==> src/rtl/sdm_access_scheduler.sv <==
// sdm_access_scheduler
//   Arbitrates trainer writes and query reads onto a single SDM port.
//   When both are pending it alternates between them (round robin).
//   A read waits up to TIMEOUT cycles for the SDM response and is then
//   aborted with rd_timeout set.
//
// Ports
//   clk, rstb                      clock; synchronous active-high reset
//   wr_req/wr_addr -> wr_ack       write request, held until its ack pulse
//   rd_req/rd_addr -> rd_ack       read request, held until its ack pulse
//   rd_done/rd_success/rd_timeout/rd_data
//                                  read result, valid while rd_done=1
//   train_en                       gates write grants
//   sdm_valid/sdm_wnr/sdm_address  command to the SDM
//   sdm_read_valid/sdm_read_success/sdm_data
//                                  read response from the SDM
//   busy                           high whenever the FSM is not in IDLE
//   wr_count                       saturating count of issued writes
module sdm_access_scheduler #(
   parameter int BIT_WIDTH     = 8,
   parameter int TIMEOUT       = 15,
   parameter int TO_WIDTH      = 4,
   parameter int COUNTER_WIDTH = 8
) (
   input  logic                     clk,
   input  logic                     rstb,
   input  logic                     wr_req,
   input  logic [BIT_WIDTH-1:0]     wr_addr,
   output logic                     wr_ack,
   input  logic                     rd_req,
   input  logic [BIT_WIDTH-1:0]     rd_addr,
   output logic                     rd_ack,
   output logic                     rd_done,
   output logic                     rd_success,
   output logic                     rd_timeout,
   output logic [BIT_WIDTH-1:0]     rd_data,
   input  logic                     train_en,
   output logic                     sdm_valid,
   output logic                     sdm_wnr,
   output logic [BIT_WIDTH-1:0]     sdm_address,
   input  logic                     sdm_read_valid,
   input  logic                     sdm_read_success,
   input  logic [BIT_WIDTH-1:0]     sdm_data,
   output logic                     busy,
   output logic [COUNTER_WIDTH-1:0] wr_count
);

   typedef enum logic [2:0] {IDLE, WRITE, READ_ISSUE, READ_WAIT, RESP} state_t;

   // Counter value during the last permitted READ_WAIT cycle.
   localparam logic [TO_WIDTH-1:0]      TO_LAST = TO_WIDTH'(TIMEOUT - 1);
   localparam logic [COUNTER_WIDTH-1:0] WC_MAX  = '1;

   state_t              state;
   logic                last_wr;   // 1: last grant was a write
   logic [TO_WIDTH-1:0] to_cnt;
   logic                wr_cand;
   logic                rd_pick;

   assign wr_cand = wr_req & train_en;
   // Read wins when it is the only candidate, or under contention when
   // the previous grant went to the writer.
   assign rd_pick = rd_req & (~wr_cand | last_wr);

   always_ff @(posedge clk) begin
      if (rstb) begin
         state       <= IDLE;
         last_wr     <= 1'b1;
         to_cnt      <= '0;
         wr_count    <= '0;
         wr_ack      <= 1'b0;
         rd_ack      <= 1'b0;
         rd_done     <= 1'b0;
         rd_success  <= 1'b0;
         rd_timeout  <= 1'b0;
         rd_data     <= '0;
         sdm_valid   <= 1'b0;
         sdm_wnr     <= 1'b0;
         sdm_address <= '0;
         busy        <= 1'b0;
      end else begin
         case (state)
            IDLE: begin
               if (rd_pick) begin
                  state       <= READ_ISSUE;
                  last_wr     <= 1'b0;
                  sdm_valid   <= 1'b1;
                  sdm_wnr     <= 1'b0;
                  sdm_address <= rd_addr;
                  rd_ack      <= 1'b1;
                  busy        <= 1'b1;
               end else if (wr_cand) begin
                  state       <= WRITE;
                  last_wr     <= 1'b1;
                  sdm_valid   <= 1'b1;
                  sdm_wnr     <= 1'b1;
                  sdm_address <= wr_addr;
                  wr_ack      <= 1'b1;
                  busy        <= 1'b1;
               end
            end
            WRITE: begin
               // The write is committed once here; train_en no longer matters.
               state     <= IDLE;
               sdm_valid <= 1'b0;
               sdm_wnr   <= 1'b0;
               wr_ack    <= 1'b0;
               busy      <= 1'b0;
               if (wr_count != WC_MAX) wr_count <= wr_count + 1'b1;
            end
            READ_ISSUE: begin
               state     <= READ_WAIT;
               sdm_valid <= 1'b0;
               rd_ack    <= 1'b0;
               to_cnt    <= '0;
            end
            READ_WAIT: begin
               to_cnt <= to_cnt + 1'b1;
               // A response in the final cycle still beats the timeout.
               if (sdm_read_valid) begin
                  state      <= RESP;
                  rd_done    <= 1'b1;
                  rd_success <= sdm_read_success;
                  rd_timeout <= 1'b0;
                  rd_data    <= sdm_data;
               end else if (to_cnt == TO_LAST) begin
                  state      <= RESP;
                  rd_done    <= 1'b1;
                  rd_success <= 1'b0;
                  rd_timeout <= 1'b1;
                  rd_data    <= '0;
               end
            end
            RESP: begin
               state      <= IDLE;
               rd_done    <= 1'b0;
               rd_success <= 1'b0;
               rd_timeout <= 1'b0;
               rd_data    <= '0;
               busy       <= 1'b0;
            end
            default: begin
               state <= IDLE;
               busy  <= 1'b0;
            end
         endcase
      end
   end

endmodule

==> config.mk <==
export PLATFORM = ihp-sg13g2
export DESIGN_NAME = sdm_access_scheduler
export DESIGN_NICKNAME = d
export VERILOG_FILES = /design/src/rtl/sdm_access_scheduler.sv
export SDC_FILE = /design/constraint.sdc
export NUM_CORES = 1
export LEC_CHECK = 0
export ABC_AREA = 1
export BUFFER_PORTS_ARGS = -buffer_cell sg13g2_buf_4
export CAP_MARGIN = 0
export CORE_ASPECT_RATIO = 0.7
export CORE_MARGIN = 22
export CORE_UTILIZATION = 45
export DETAILED_ROUTE_END_ITERATION = 8
export PLACE_DENSITY = 0.77
export SLEW_MARGIN = 20
export SYNTH_ARGS = -nofsm -noshare
export SYNTH_HDL_FRONTEND = slang
export SYNTH_SLANG_ARGS = --single-unit
==> constraint.sdc <==
create_clock -name clk -period 0.87 [get_ports clk]
set_input_delay 0.087 -clock clk [delete_from_list [all_inputs] [get_ports clk]]
set_output_delay 0.087 -clock clk [all_outputs]
set_load 0.02 [all_outputs]
==> flow_metrics.tcl, run 1 <==
set metrics [dict create \
    reg2reg_slack_ns -0.12 \
    area_growth_syn_to_layout_pct 57.9 \
    finalClockSkew_ns 0.00401 \
    drt_wl_total_mm 9.11 \
    timing.final.ws_setup_ns -0.117 \
    violations "setup timing" \
    hold_class "input pin to flip-flop" \
    tritoncts "done" \
    postSynthRegisterBits 40 \
    grt_setup_unrepaired "true" \
    detailedRoute.firstIterationViolations 101 \
    rr_endpoint "rd_data[0]$_SDFFE_PP0P_" \
    mostFrequentLayoutCell "buf_4" \
    postCtsHoldBufs 0 \
    max_slew_margin_pct 91.6 \
    die_area_um2 18300 \
    drt.antenna.violating_nets 0 \
    final_core_utilization_pct 75.4 \
    grt_pass1_wl_mm 14.1 \
    min_period_over_period_pct 113 \
    gr-usage-all-layers_pct 6.96 \
    die_height_um 120 \
    synth_area_per_cell_um2 15.0 \
    worstMarginPinSlew_ns 0.212 \
    total_negative_setup_slack_ns -2.15 \
    htreeDepth 3 \
    hold-path-cell-count 2 \
    slew_viol_final 0 \
    worst_setup_path_start_kind "flip-flop" \
    critical_path_peak_fanout 5 \
    max_freq_ghz 1.01 \
    run_status "finished with violations" \
    synth.yosys.warnings 1 \
    global_route_overflow 0 \
    via_count 2090 \
    clk_transition_reported_paths_ns 0.04 \
    cts_root_buffer "buf_4" \
    hold_viol 0 \
    gpl.final_weighted_congestion 0.521 \
    cellLeakagePower_uw 0.162 \
    critPathMostFrequentCell "nand3_1" \
    final_nets 450 \
    initial_utilization_pct 47.8 \
    core_area_um2 7760 \
    power.density_nw_per_um2 800 \
    cts.sinks 40 \
    arrival_time_at_the_worst_endpoint_ns 1.08 \
    worstPathRequired_ns 0.97 \
    rows 19 \
    synth_cell_types 26 \
    number_of_antenna_violations_at_the_first_check_in_global_routing 0 \
    clk_path_buf_depth 2 \
    grt_max_degree 9 \
    fin_area_um2 5850 \
    dpl.hpwl_mm 7.09 \
    worstHoldStart "rstb" \
    timing.setup.critical_path_class "flip-flop to flip-flop" \
    r2r_start "to_cnt[1]$_SDFFE_PP0P_" \
    first_global_vias 2238 \
    drv_cap 0 \
    vias_per_cell 4.94 \
    io_pins 63 \
    worstPathCellList "nor2b_2 > nand3_1 > nand3_1 > nand2_2 > inv_2 > buf_8 > nor2_1 > nor3_1" \
    numCtsBuffers 9 \
    antenna_cells 0 \
    route.detailed.drc 0 \
    portBuffers 62 \
    firstDrtPassIters 4 \
    finalWorstPathRequiredPeriod_ns 0.987 \
    holdPathEnd "to_cnt[1]$_SDFFE_PP0P_" \
    floorplan.die.width_um 152 \
    holdWs_ns 0.0261 \
    rr_worst_depth 8 \
    most_frequent_cells_in_the_layout "74 x buf_4, 54 x buf_1, 40 x tiehi, 32 x dfrbpq_1, 29 x nand2_1" \
    postPlaceCellArea_um2 5340 \
    synthesis.area_um2 3710 \
    portion_of_the_post_synthesis_area_used_by_sequential_elements_pct 52.9 \
    worst_ir_drop_vdd_mv 8.31 \
    final_layout_size_suffix_gt1_share_pct 36.2 \
    tapcell.inserted 0 \
    cell_count_after_synthesis 247 \
    finalSetupViolCount 35 \
    preCtsSetupSlack_ns -0.139 \
    wl_per_cell_um 21.5 \
    drv_fanout 0 \
    cell_at_the_slowest_stage_of_the_critical_path "dfrbpq_1" \
    clk_latency_ns 0.23 \
    cpPeakStageDelay_ns 0.19 \
    worst_setup_path_end_kind "flip-flop" \
]
## worst max-delay path: cells and delay by family, from the launching register on
kind,cells,cell delay [ns]
DFF,1,0.19
and+or+nand+nor,6,0.53
buffers and inverters,2,0.14
## stage by stage
stage                     cells  total power [uW]
final                       423              4680
after global routing        423              4870
after CTS                   421              4620
after detailed placement    396              3690
after global placement      396              3660
after floorplan             286              3220
## what timing repair did
action / in CTS / in global routing
setup buffers: 10 / 6
resized for setup: 34 / 23
pin swaps: 26 / 12
setup endpoints to repair: 36 / 38
## kinds of logic (layout without fill, tap and decap cells)
group / after synthesis / after routing / synth area share (%)
other cells: 1 / 40 / 0.196
simple gates: 136 / 136 / 31.0
compound gates: 34 / 34 / 8.52
buf+inv: 32 / 169 / 5.78
xor+xnor: 4 / 4 / 1.57
flops: 40 / 40 / 52.9
## layer usage
metal   track usage, %  routed length (um)  part of all wire [%]  vias to the layer above
Metal1               -                   -                     -                     1143
Metal2            18.8                5100                    56                      886
Metal3            10.1                3660                    40                       61
Metal4           0.207                 341                   3.7                        0
Metal5               0                   0                     0                        -
## worst max-delay path by stage
stage	startpoint	end	slack [ns]	cells past startpoint
final	to_cnt[1]$_SDFFE_PP0P_	rd_data[0]$_SDFFE_PP0P_	-0.12	8
after global routing	state[1]$_SDFFE_PP0P_	rd_data[7]$_SDFFE_PP0P_	-0.17	7
after CTS	state[1]$_SDFFE_PP0P_	rd_data[3]$_SDFFE_PP0P_	-0.09	7
after detailed placement	state[2]$_SDFFE_PP0P_	rd_data[7]$_SDFFE_PP0P_	-0.14	7
after global placement	state[2]$_SDFFE_PP0P_	rd_data[3]$_SDFFE_PP0P_	-0.09	7
after floorplan	wr_count[1]$_SDFFE_PP0P_	wr_count[4]$_SDFFE_PP0P_	-0.14	6
## cells in the mapped netlist, drive strengths merged
| cell | n | area share, % |
|---|---|---|
| nand2b | 16 | 3.9 |
| dfrbpq | 40 | 53 |
| buf | 10 | 2.5 |
| nand4 | 1 | 0.29 |
| and2 | 1 | 0.24 |
| o21ai | 6 | 1.5 |
| nor3 | 15 | 4.3 |
| nand2 | 48 | 9.7 |
| a21oi | 26 | 6.4 |
| xnor2 | 3 | 1.2 |
| xor2 | 1 | 0.39 |
| nor2b | 10 | 2.4 |
| tiehi | 1 | 0.20 |
| a22oi | 1 | 0.29 |
| nand3b | 2 | 0.69 |
| nand3 | 18 | 4.4 |
| inv | 22 | 3.3 |
| nor2 | 24 | 4.8 |
| nor4 | 1 | 0.29 |
| a221oi | 1 | 0.39 |
## sequential cells by signal, summed over array words and instances (netlist names)
| register | flops |
|---|---|
| rd_data | 8 |
| busy | 1 |
| rd_success | 1 |
| state | 3 |
| wr_ack | 1 |
| rd_ack | 1 |
| sdm_valid | 1 |
| rd_done | 1 |
| sdm_address | 8 |
| sdm_wnr | 1 |
| last_wr | 1 |
| rd_timeout | 1 |
| wr_count | 8 |
| to_cnt | 4 |
## where the power goes
group          internal (uW)  switching (uW)
clock                    456             421
combinational            515             502
sequential              2710            73.3
## layout make-up
cell class	instances	area (um^2)
Sequential cell	40	1970
Tie cell	40	290
Timing Repair Buffer	132	1580
Inverter	22	136
Fill cell	359	1910
Multi-Input combinational cell	174	1690
Clock buffer	15	174
Power figures use the tool's default switching activity.
==> run 2: changes to the inputs <==
PLACE_DENSITY = 0.74   (was 0.77)
SKIP_CTS_REPAIR_TIMING = 1   (was default)
==> run 2 against run 1 <==
Compared with the run above:
- the run still ends with setup timing unresolved
- global-route usage fell by 0.71 points
- fmax increased by 1.6%
- core utilization shrank 0.58 points
- non-clock buffer count is 2 lower
- critical path type unchanged
- largest cell class unchanged
==> flow_metrics.tcl, run 2 (synthesized netlist as in run 1, its figures left out) <==
set metrics [dict create \
    p_seq_share_pct 59.5 \
    worstPathCellList "nand2_2 > nor2_2 > inv_1 > nand2_1 > nand2_2 > inv_4 > buf_8 > nor2_1 > nor3_1" \
    clk_transition_reported_paths_ns 0.04 \
    slew_viol_final 0 \
    detailroute.wirelength.metal3_mm 3.56 \
    rr_worst_depth 9 \
    max_slew_margin_pct 92.9 \
    antenna_cells 0 \
    max_freq_ghz 1.03 \
    switching_share_pct 21.3 \
    hold_viol 0 \
    floorplan.die.width_um 152 \
    tritoncts "done" \
    final_core_utilization_pct 74.8 \
    rows 19 \
    final_layout_size_suffix_gt1_share_pct 35.1 \
    cts_root_buffer "buf_4" \
    timing.setup.critical_path_class "flip-flop to flip-flop" \
    cellLeakagePower_uw 0.163 \
    die_area_um2 18300 \
    area_growth_syn_to_layout_pct 56.7 \
    grt_max_degree 9 \
    grt_setup_unrepaired "true" \
    clk_path_buf_depth 2 \
    dpl.hpwl_mm 6.74 \
    via_count 2024 \
    global_route_overflow 0 \
    io_pins 63 \
    vias_per_cell 4.80 \
    comb_power_share_pct 21.1 \
    run_status "finished with violations" \
    most_frequent_cells_in_the_layout "74 x buf_4, 57 x buf_1, 40 x tiehi, 34 x nand2_1, 32 x dfrbpq_1" \
    final_nets 448 \
    portBuffers 62 \
    power.density_nw_per_um2 804 \
    gr-usage-all-layers_pct 6.25 \
    wl_per_cell_um 19.9 \
    netSwitchingPower_uw 992 \
    htreeDepth 3 \
    gpl.final_weighted_congestion 0.533 \
    highest-signal-layer "Metal4" \
    rr_endpoint "rd_data[2]$_SDFFE_PP0P_" \
    mostFrequentLayoutCell "buf_4" \
    cts.sinks 40 \
    drv_fanout 0 \
    cell_at_the_slowest_stage_of_the_critical_path "dfrbpq_2" \
    dr_wl_metal4_um 119 \
    drt_wl_total_mm 8.42 \
    die_height_um 120 \
    clk_latency_ns 0.22 \
    critical_path_peak_fanout 6 \
    drv_cap 0 \
    cpPeakStageDelay_ns 0.21 \
    finalWorstPathRequiredPeriod_ns 0.971 \
    initial_utilization_pct 47.8 \
    holdPathEnd "rd_done$_SDFFE_PP0P_" \
    number_of_antenna_violations_at_the_first_check_in_global_routing 0 \
    drt.antenna.violating_nets 0 \
    violations "setup timing" \
    hold_class "input pin to flip-flop" \
    min_period_over_period_pct 112 \
    finalSetupViolCount 29 \
    worst_setup_path_start_kind "flip-flop" \
    route.detailed.drc 0 \
    preCtsSetupSlack_ns -0.106 \
    hold-path-cell-count 2 \
    numCtsBuffers 9 \
    wl_metal2_mm 4.74 \
    timing.final.ws_setup_ns -0.101 \
    core_area_um2 7760 \
    critPathMostFrequentCell "nand2_2" \
    worstHoldStart "rstb" \
    arrival_time_at_the_worst_endpoint_ns 1.06 \
    reg2reg_slack_ns -0.10 \
    clock_share_of_power_pct 19.4 \
    power_report.internal_total_uw 3670 \
    reg_top3 "rd_data: 8 flops, sdm_address: 8 flops, wr_count: 8 flops" \
    worstMarginPinSlew_ns 0.179 \
    tapcell.inserted 0 \
    firstDrtPassIters 4 \
    worstPathRequired_ns 0.96 \
    finalClockSkew_ns 0.00675 \
    detailedRoute.firstIterationViolations 78 \
    worst_setup_path_end_kind "flip-flop" \
    r2r_start "state[0]$_SDFFE_PP0P_" \
    first_global_vias 2096 \
    total_negative_setup_slack_ns -1.50 \
    fillerInstances 359 \
    grt_pass1_wl_mm 12.9 \
    worst_ir_drop_vdd_mv 11.1 \
]
## run 2: cell count changes in the layout (fill, tap and decap cells not counted), sizes merged
cell and change:
buf -1
## run 2: critical path: cells and delay by family, from the launching register on
kind / cells / cell delay [ns]
simple gates: 6 / 0.44
flops: 1 / 0.21
buf+inv: 3 / 0.17
## run 2: worst max-delay path by stage
stage,startpoint,end,depth (start not counted)
2_1_floorplan,wr_count[1]$_SDFFE_PP0P_,wr_count[4]$_SDFFE_PP0P_,6
3_3_place_gp,state[2]$_SDFFE_PP0P_,rd_data[3]$_SDFFE_PP0P_,9
3_5_place_dp,to_cnt[1]$_SDFFE_PP0P_,rd_data[5]$_SDFFE_PP0P_,8
4_1_cts,to_cnt[1]$_SDFFE_PP0P_,rd_data[3]$_SDFFE_PP0P_,8
5_1_grt,state[0]$_SDFFE_PP0P_,rd_data[5]$_SDFFE_PP0P_,7
6_report,state[0]$_SDFFE_PP0P_,rd_data[2]$_SDFFE_PP0P_,9
## run 2: power groups by stage
stage	clock network [uW]	logic [uW]	registers, uW
after floorplan	0	350	2870
after global placement	0	853	2800
after detailed placement	0	866	2800
after CTS	926	871	2770
after global routing	1000	1070	2790
final	906	985	2780
## run 2: routing by layer
| metal | GRT usage (%) | up-vias |
|---|---|---|
| Metal5 | 0 | - |
| Metal4 | 0 | 0 |
| Metal3 | 9.75 | 28 |
| Metal2 | 16.1 | 857 |
| Metal1 | - | 1139 |
## run 2: metrics by stage
step	power, uW	area (um^2)	hold slack (ns)	std cells
2_1_floorplan	3220	4020	0.239	286
3_3_place_gp	3650	5350	0.260	399
3_5_place_dp	3670	5350	0.257	399
4_1_cts	4570	5530	0.0260	415
5_1_grt	4860	5800	0.0189	422
6_report	4670	5800	0.0299	422
## run 2: cell type report
class,instances,area [um^2],area share [%]
sequential,40,1970,34.0
multi-input combinational,174,1690,29.1
timing repair buffer,130,1530,26.4
tie,40,290,5.00
clock buffer,16,181,3.13
inverter,22,138,2.38
==> run 3: changes to the inputs <==
CORE_UTILIZATION = 35   (was 45)
PLACE_DENSITY = default   (was 0.74)
==> run 3 against run 2 <==
Compared with the run above:
- the flow still finishes with violations (setup timing)
- flip-flop and latch count stayed put
- global-route usage is 1.0 points lower
- critical path depth stayed put
- clock power is 0.6% lower
- setup slack better by 0.012 ns
- fmax is 1.2% higher
- final area is 0.91% higher
- register-to-register slack hardly changed
- first-iteration DRC count is 21% higher
- largest cell class unchanged
- largest power group unchanged
==> flow_metrics.tcl, run 3 (synthesized netlist as in run 1, its figures left out) <==
set metrics [dict create \
    worst_ir_drop_vdd_mv 10.8 \
    power.density_nw_per_um2 797 \
    timing.final.ws_setup_ns -0.0895 \
    rr_endpoint "rd_data[4]$_SDFFE_PP0P_" \
    highest-signal-layer "Metal4" \
    finalWorstPathRequiredPeriod_ns 0.959 \
    rows 22 \
    max_freq_ghz 1.04 \
    worstSetupEndpoint "rd_data[4]$_SDFFE_PP0P_" \
    grt_setup_unrepaired "true" \
    wl_metal2_mm 4.40 \
    portBuffers 62 \
    rr_worst_depth 9 \
    vias_per_cell 4.66 \
    fillerInstances 575 \
    arrival_time_at_the_worst_endpoint_ns 1.05 \
    multi_input_comb_area_um2 1710 \
    tritoncts "done" \
    preCtsSetupSlack_ns -0.144 \
    gpl.final_weighted_congestion 0.541 \
    dr_wl_metal4_um 131 \
    worst_setup_path_end_kind "flip-flop" \
    numCtsBuffers 9 \
    die_height_um 130 \
    drv_cap 0 \
    drt_wl_total_mm 8.28 \
    clk_path_buf_depth 2 \
    initial_utilization_pct 36.3 \
    number_of_antenna_violations_at_the_first_check_in_global_routing 0 \
    worstMarginPinSlew_ns 0.199 \
    route.detailed.drc 0 \
    cellLeakagePower_uw 0.312 \
    critical_path_peak_fanout 4 \
    global_route_overflow 0 \
    finalClockSkew_ns 0.00639 \
    drv_fanout 0 \
    most_frequent_cells_in_the_layout "74 x buf_4, 54 x buf_1, 40 x tiehi, 33 x dfrbpq_1, 29 x nand2_1" \
    violations "setup timing" \
    final_layout_size_suffix_gt1_share_pct 37.1 \
    r2r_start "state[0]$_SDFFE_PP0P_" \
    worstPathRequired_ns 0.96 \
    cts.sinks 40 \
    tapcell.inserted 0 \
    max_slew_margin_pct 92.1 \
    htreeDepth 3 \
    grt_pass1_wl_mm 13.0 \
    io_pins 63 \
    sequential_cell_area_um2 1970 \
    slew_viol_final 0 \
    grt_max_degree 9 \
    final_nets 449 \
    firstDrtPassIters 4 \
    first_global_vias 2117 \
    via_count 1973 \
    detailroute.wirelength.metal3_mm 3.75 \
    timing.setup.critical_path_class "flip-flop to flip-flop" \
    antenna_cells 0 \
    finalSetupViolCount 29 \
    mostFrequentLayoutCell "buf_4" \
    detailedRoute.firstIterationViolations 94 \
    hold_viol 0 \
    area_growth_syn_to_layout_pct 58.1 \
    startpoint "state[0]$_SDFFE_PP0P_" \
    reg2reg_slack_ns -0.09 \
    holdWs_ns 0.0192 \
    core_area_um2 10200 \
    clk_transition_reported_paths_ns 0.05 \
    worst_setup_path_start_kind "flip-flop" \
    run_status "finished with violations" \
    cts_root_buffer "buf_4" \
    clk_latency_ns 0.23 \
    hold_class "input pin to flip-flop" \
    floorplan.die.width_um 167 \
    die_area_um2 21700 \
    drt.antenna.violating_nets 0 \
    fin_total_pwr_uw 4670 \
    gr-usage-all-layers_pct 5.21 \
    reg_top3 "rd_data: 8 flops, sdm_address: 8 flops, wr_count: 8 flops" \
    min_period_over_period_pct 110 \
    dpl.hpwl_mm 6.56 \
    wl_per_cell_um 19.6 \
]
## run 3: changes by cell type in the layout (fill, tap and decap cells not counted), moves of 3 or more
cell and delta:
buf_1 -3, nand2_2 +5, buf_2 +3, nand2_1 -5
## run 3: final cells by class
cell class / count / share of cell area, %
inverter: 22 / 2.39
timing repair buffer: 131 / 26.6
multi-input combinational: 174 / 29.3
clock buffer: 16 / 3.10
sequential: 40 / 33.7
tie: 40 / 4.96
## run 3: worst min-delay path by stage
stage,cells after the start,from,endpoint,slack (ns)
after global routing,2,rstb,state[2]$_SDFFE_PP0P_,0.004
after CTS,2,rstb,state[2]$_SDFFE_PP0P_,0.01
final,2,rstb,state[2]$_SDFFE_PP0P_,0.02
after floorplan,3,sdm_read_valid,rd_timeout$_SDFFE_PP0P_,0.24
after detailed placement,2,rstb,rd_done$_SDFFE_PP0P_,0.26
after global placement,2,rstb,rd_done$_SDFFE_PP0P_,0.26
## run 3: routing by layer
metal,global-route usage [%],vias to the layer above
Metal1,-,1135
Metal2,12.2,818
Metal3,8.99,20
Metal4,0,0
Metal5,0,-
## run 3: through the flow
stage               instances  area [um^2]  util [%]  setup TNS, ns
detailed placement        399         5360      52.5          -1.98
global placement          399         5360      52.5          -1.47
global route              423         5860      57.3          -3.67
floorplan                 286         4020         -          -1.21
CTS                       415         5540      54.3          -2.58
finish                    423         5860      57.3          -1.35
## run 3: power by group
| group | total (uW) | internal [uW] | switching, uW |
|---|---|---|---|
| sequential | 2780 | 2710 | 70.6 |
| combinational | 988 | 506 | 482 |
| clock | 901 | 469 | 431 |
## run 3: worst max-delay path: stages, from the launching register on
cell      delay [ns]
dfrbpq_2        0.22
nand2_2         0.07
nor2_2          0.09
inv_1           0.06
nand2_1         0.05
nand2_2         0.09
inv_4           0.05
buf_8           0.07
nor2_1          0.04
nor3_2          0.09
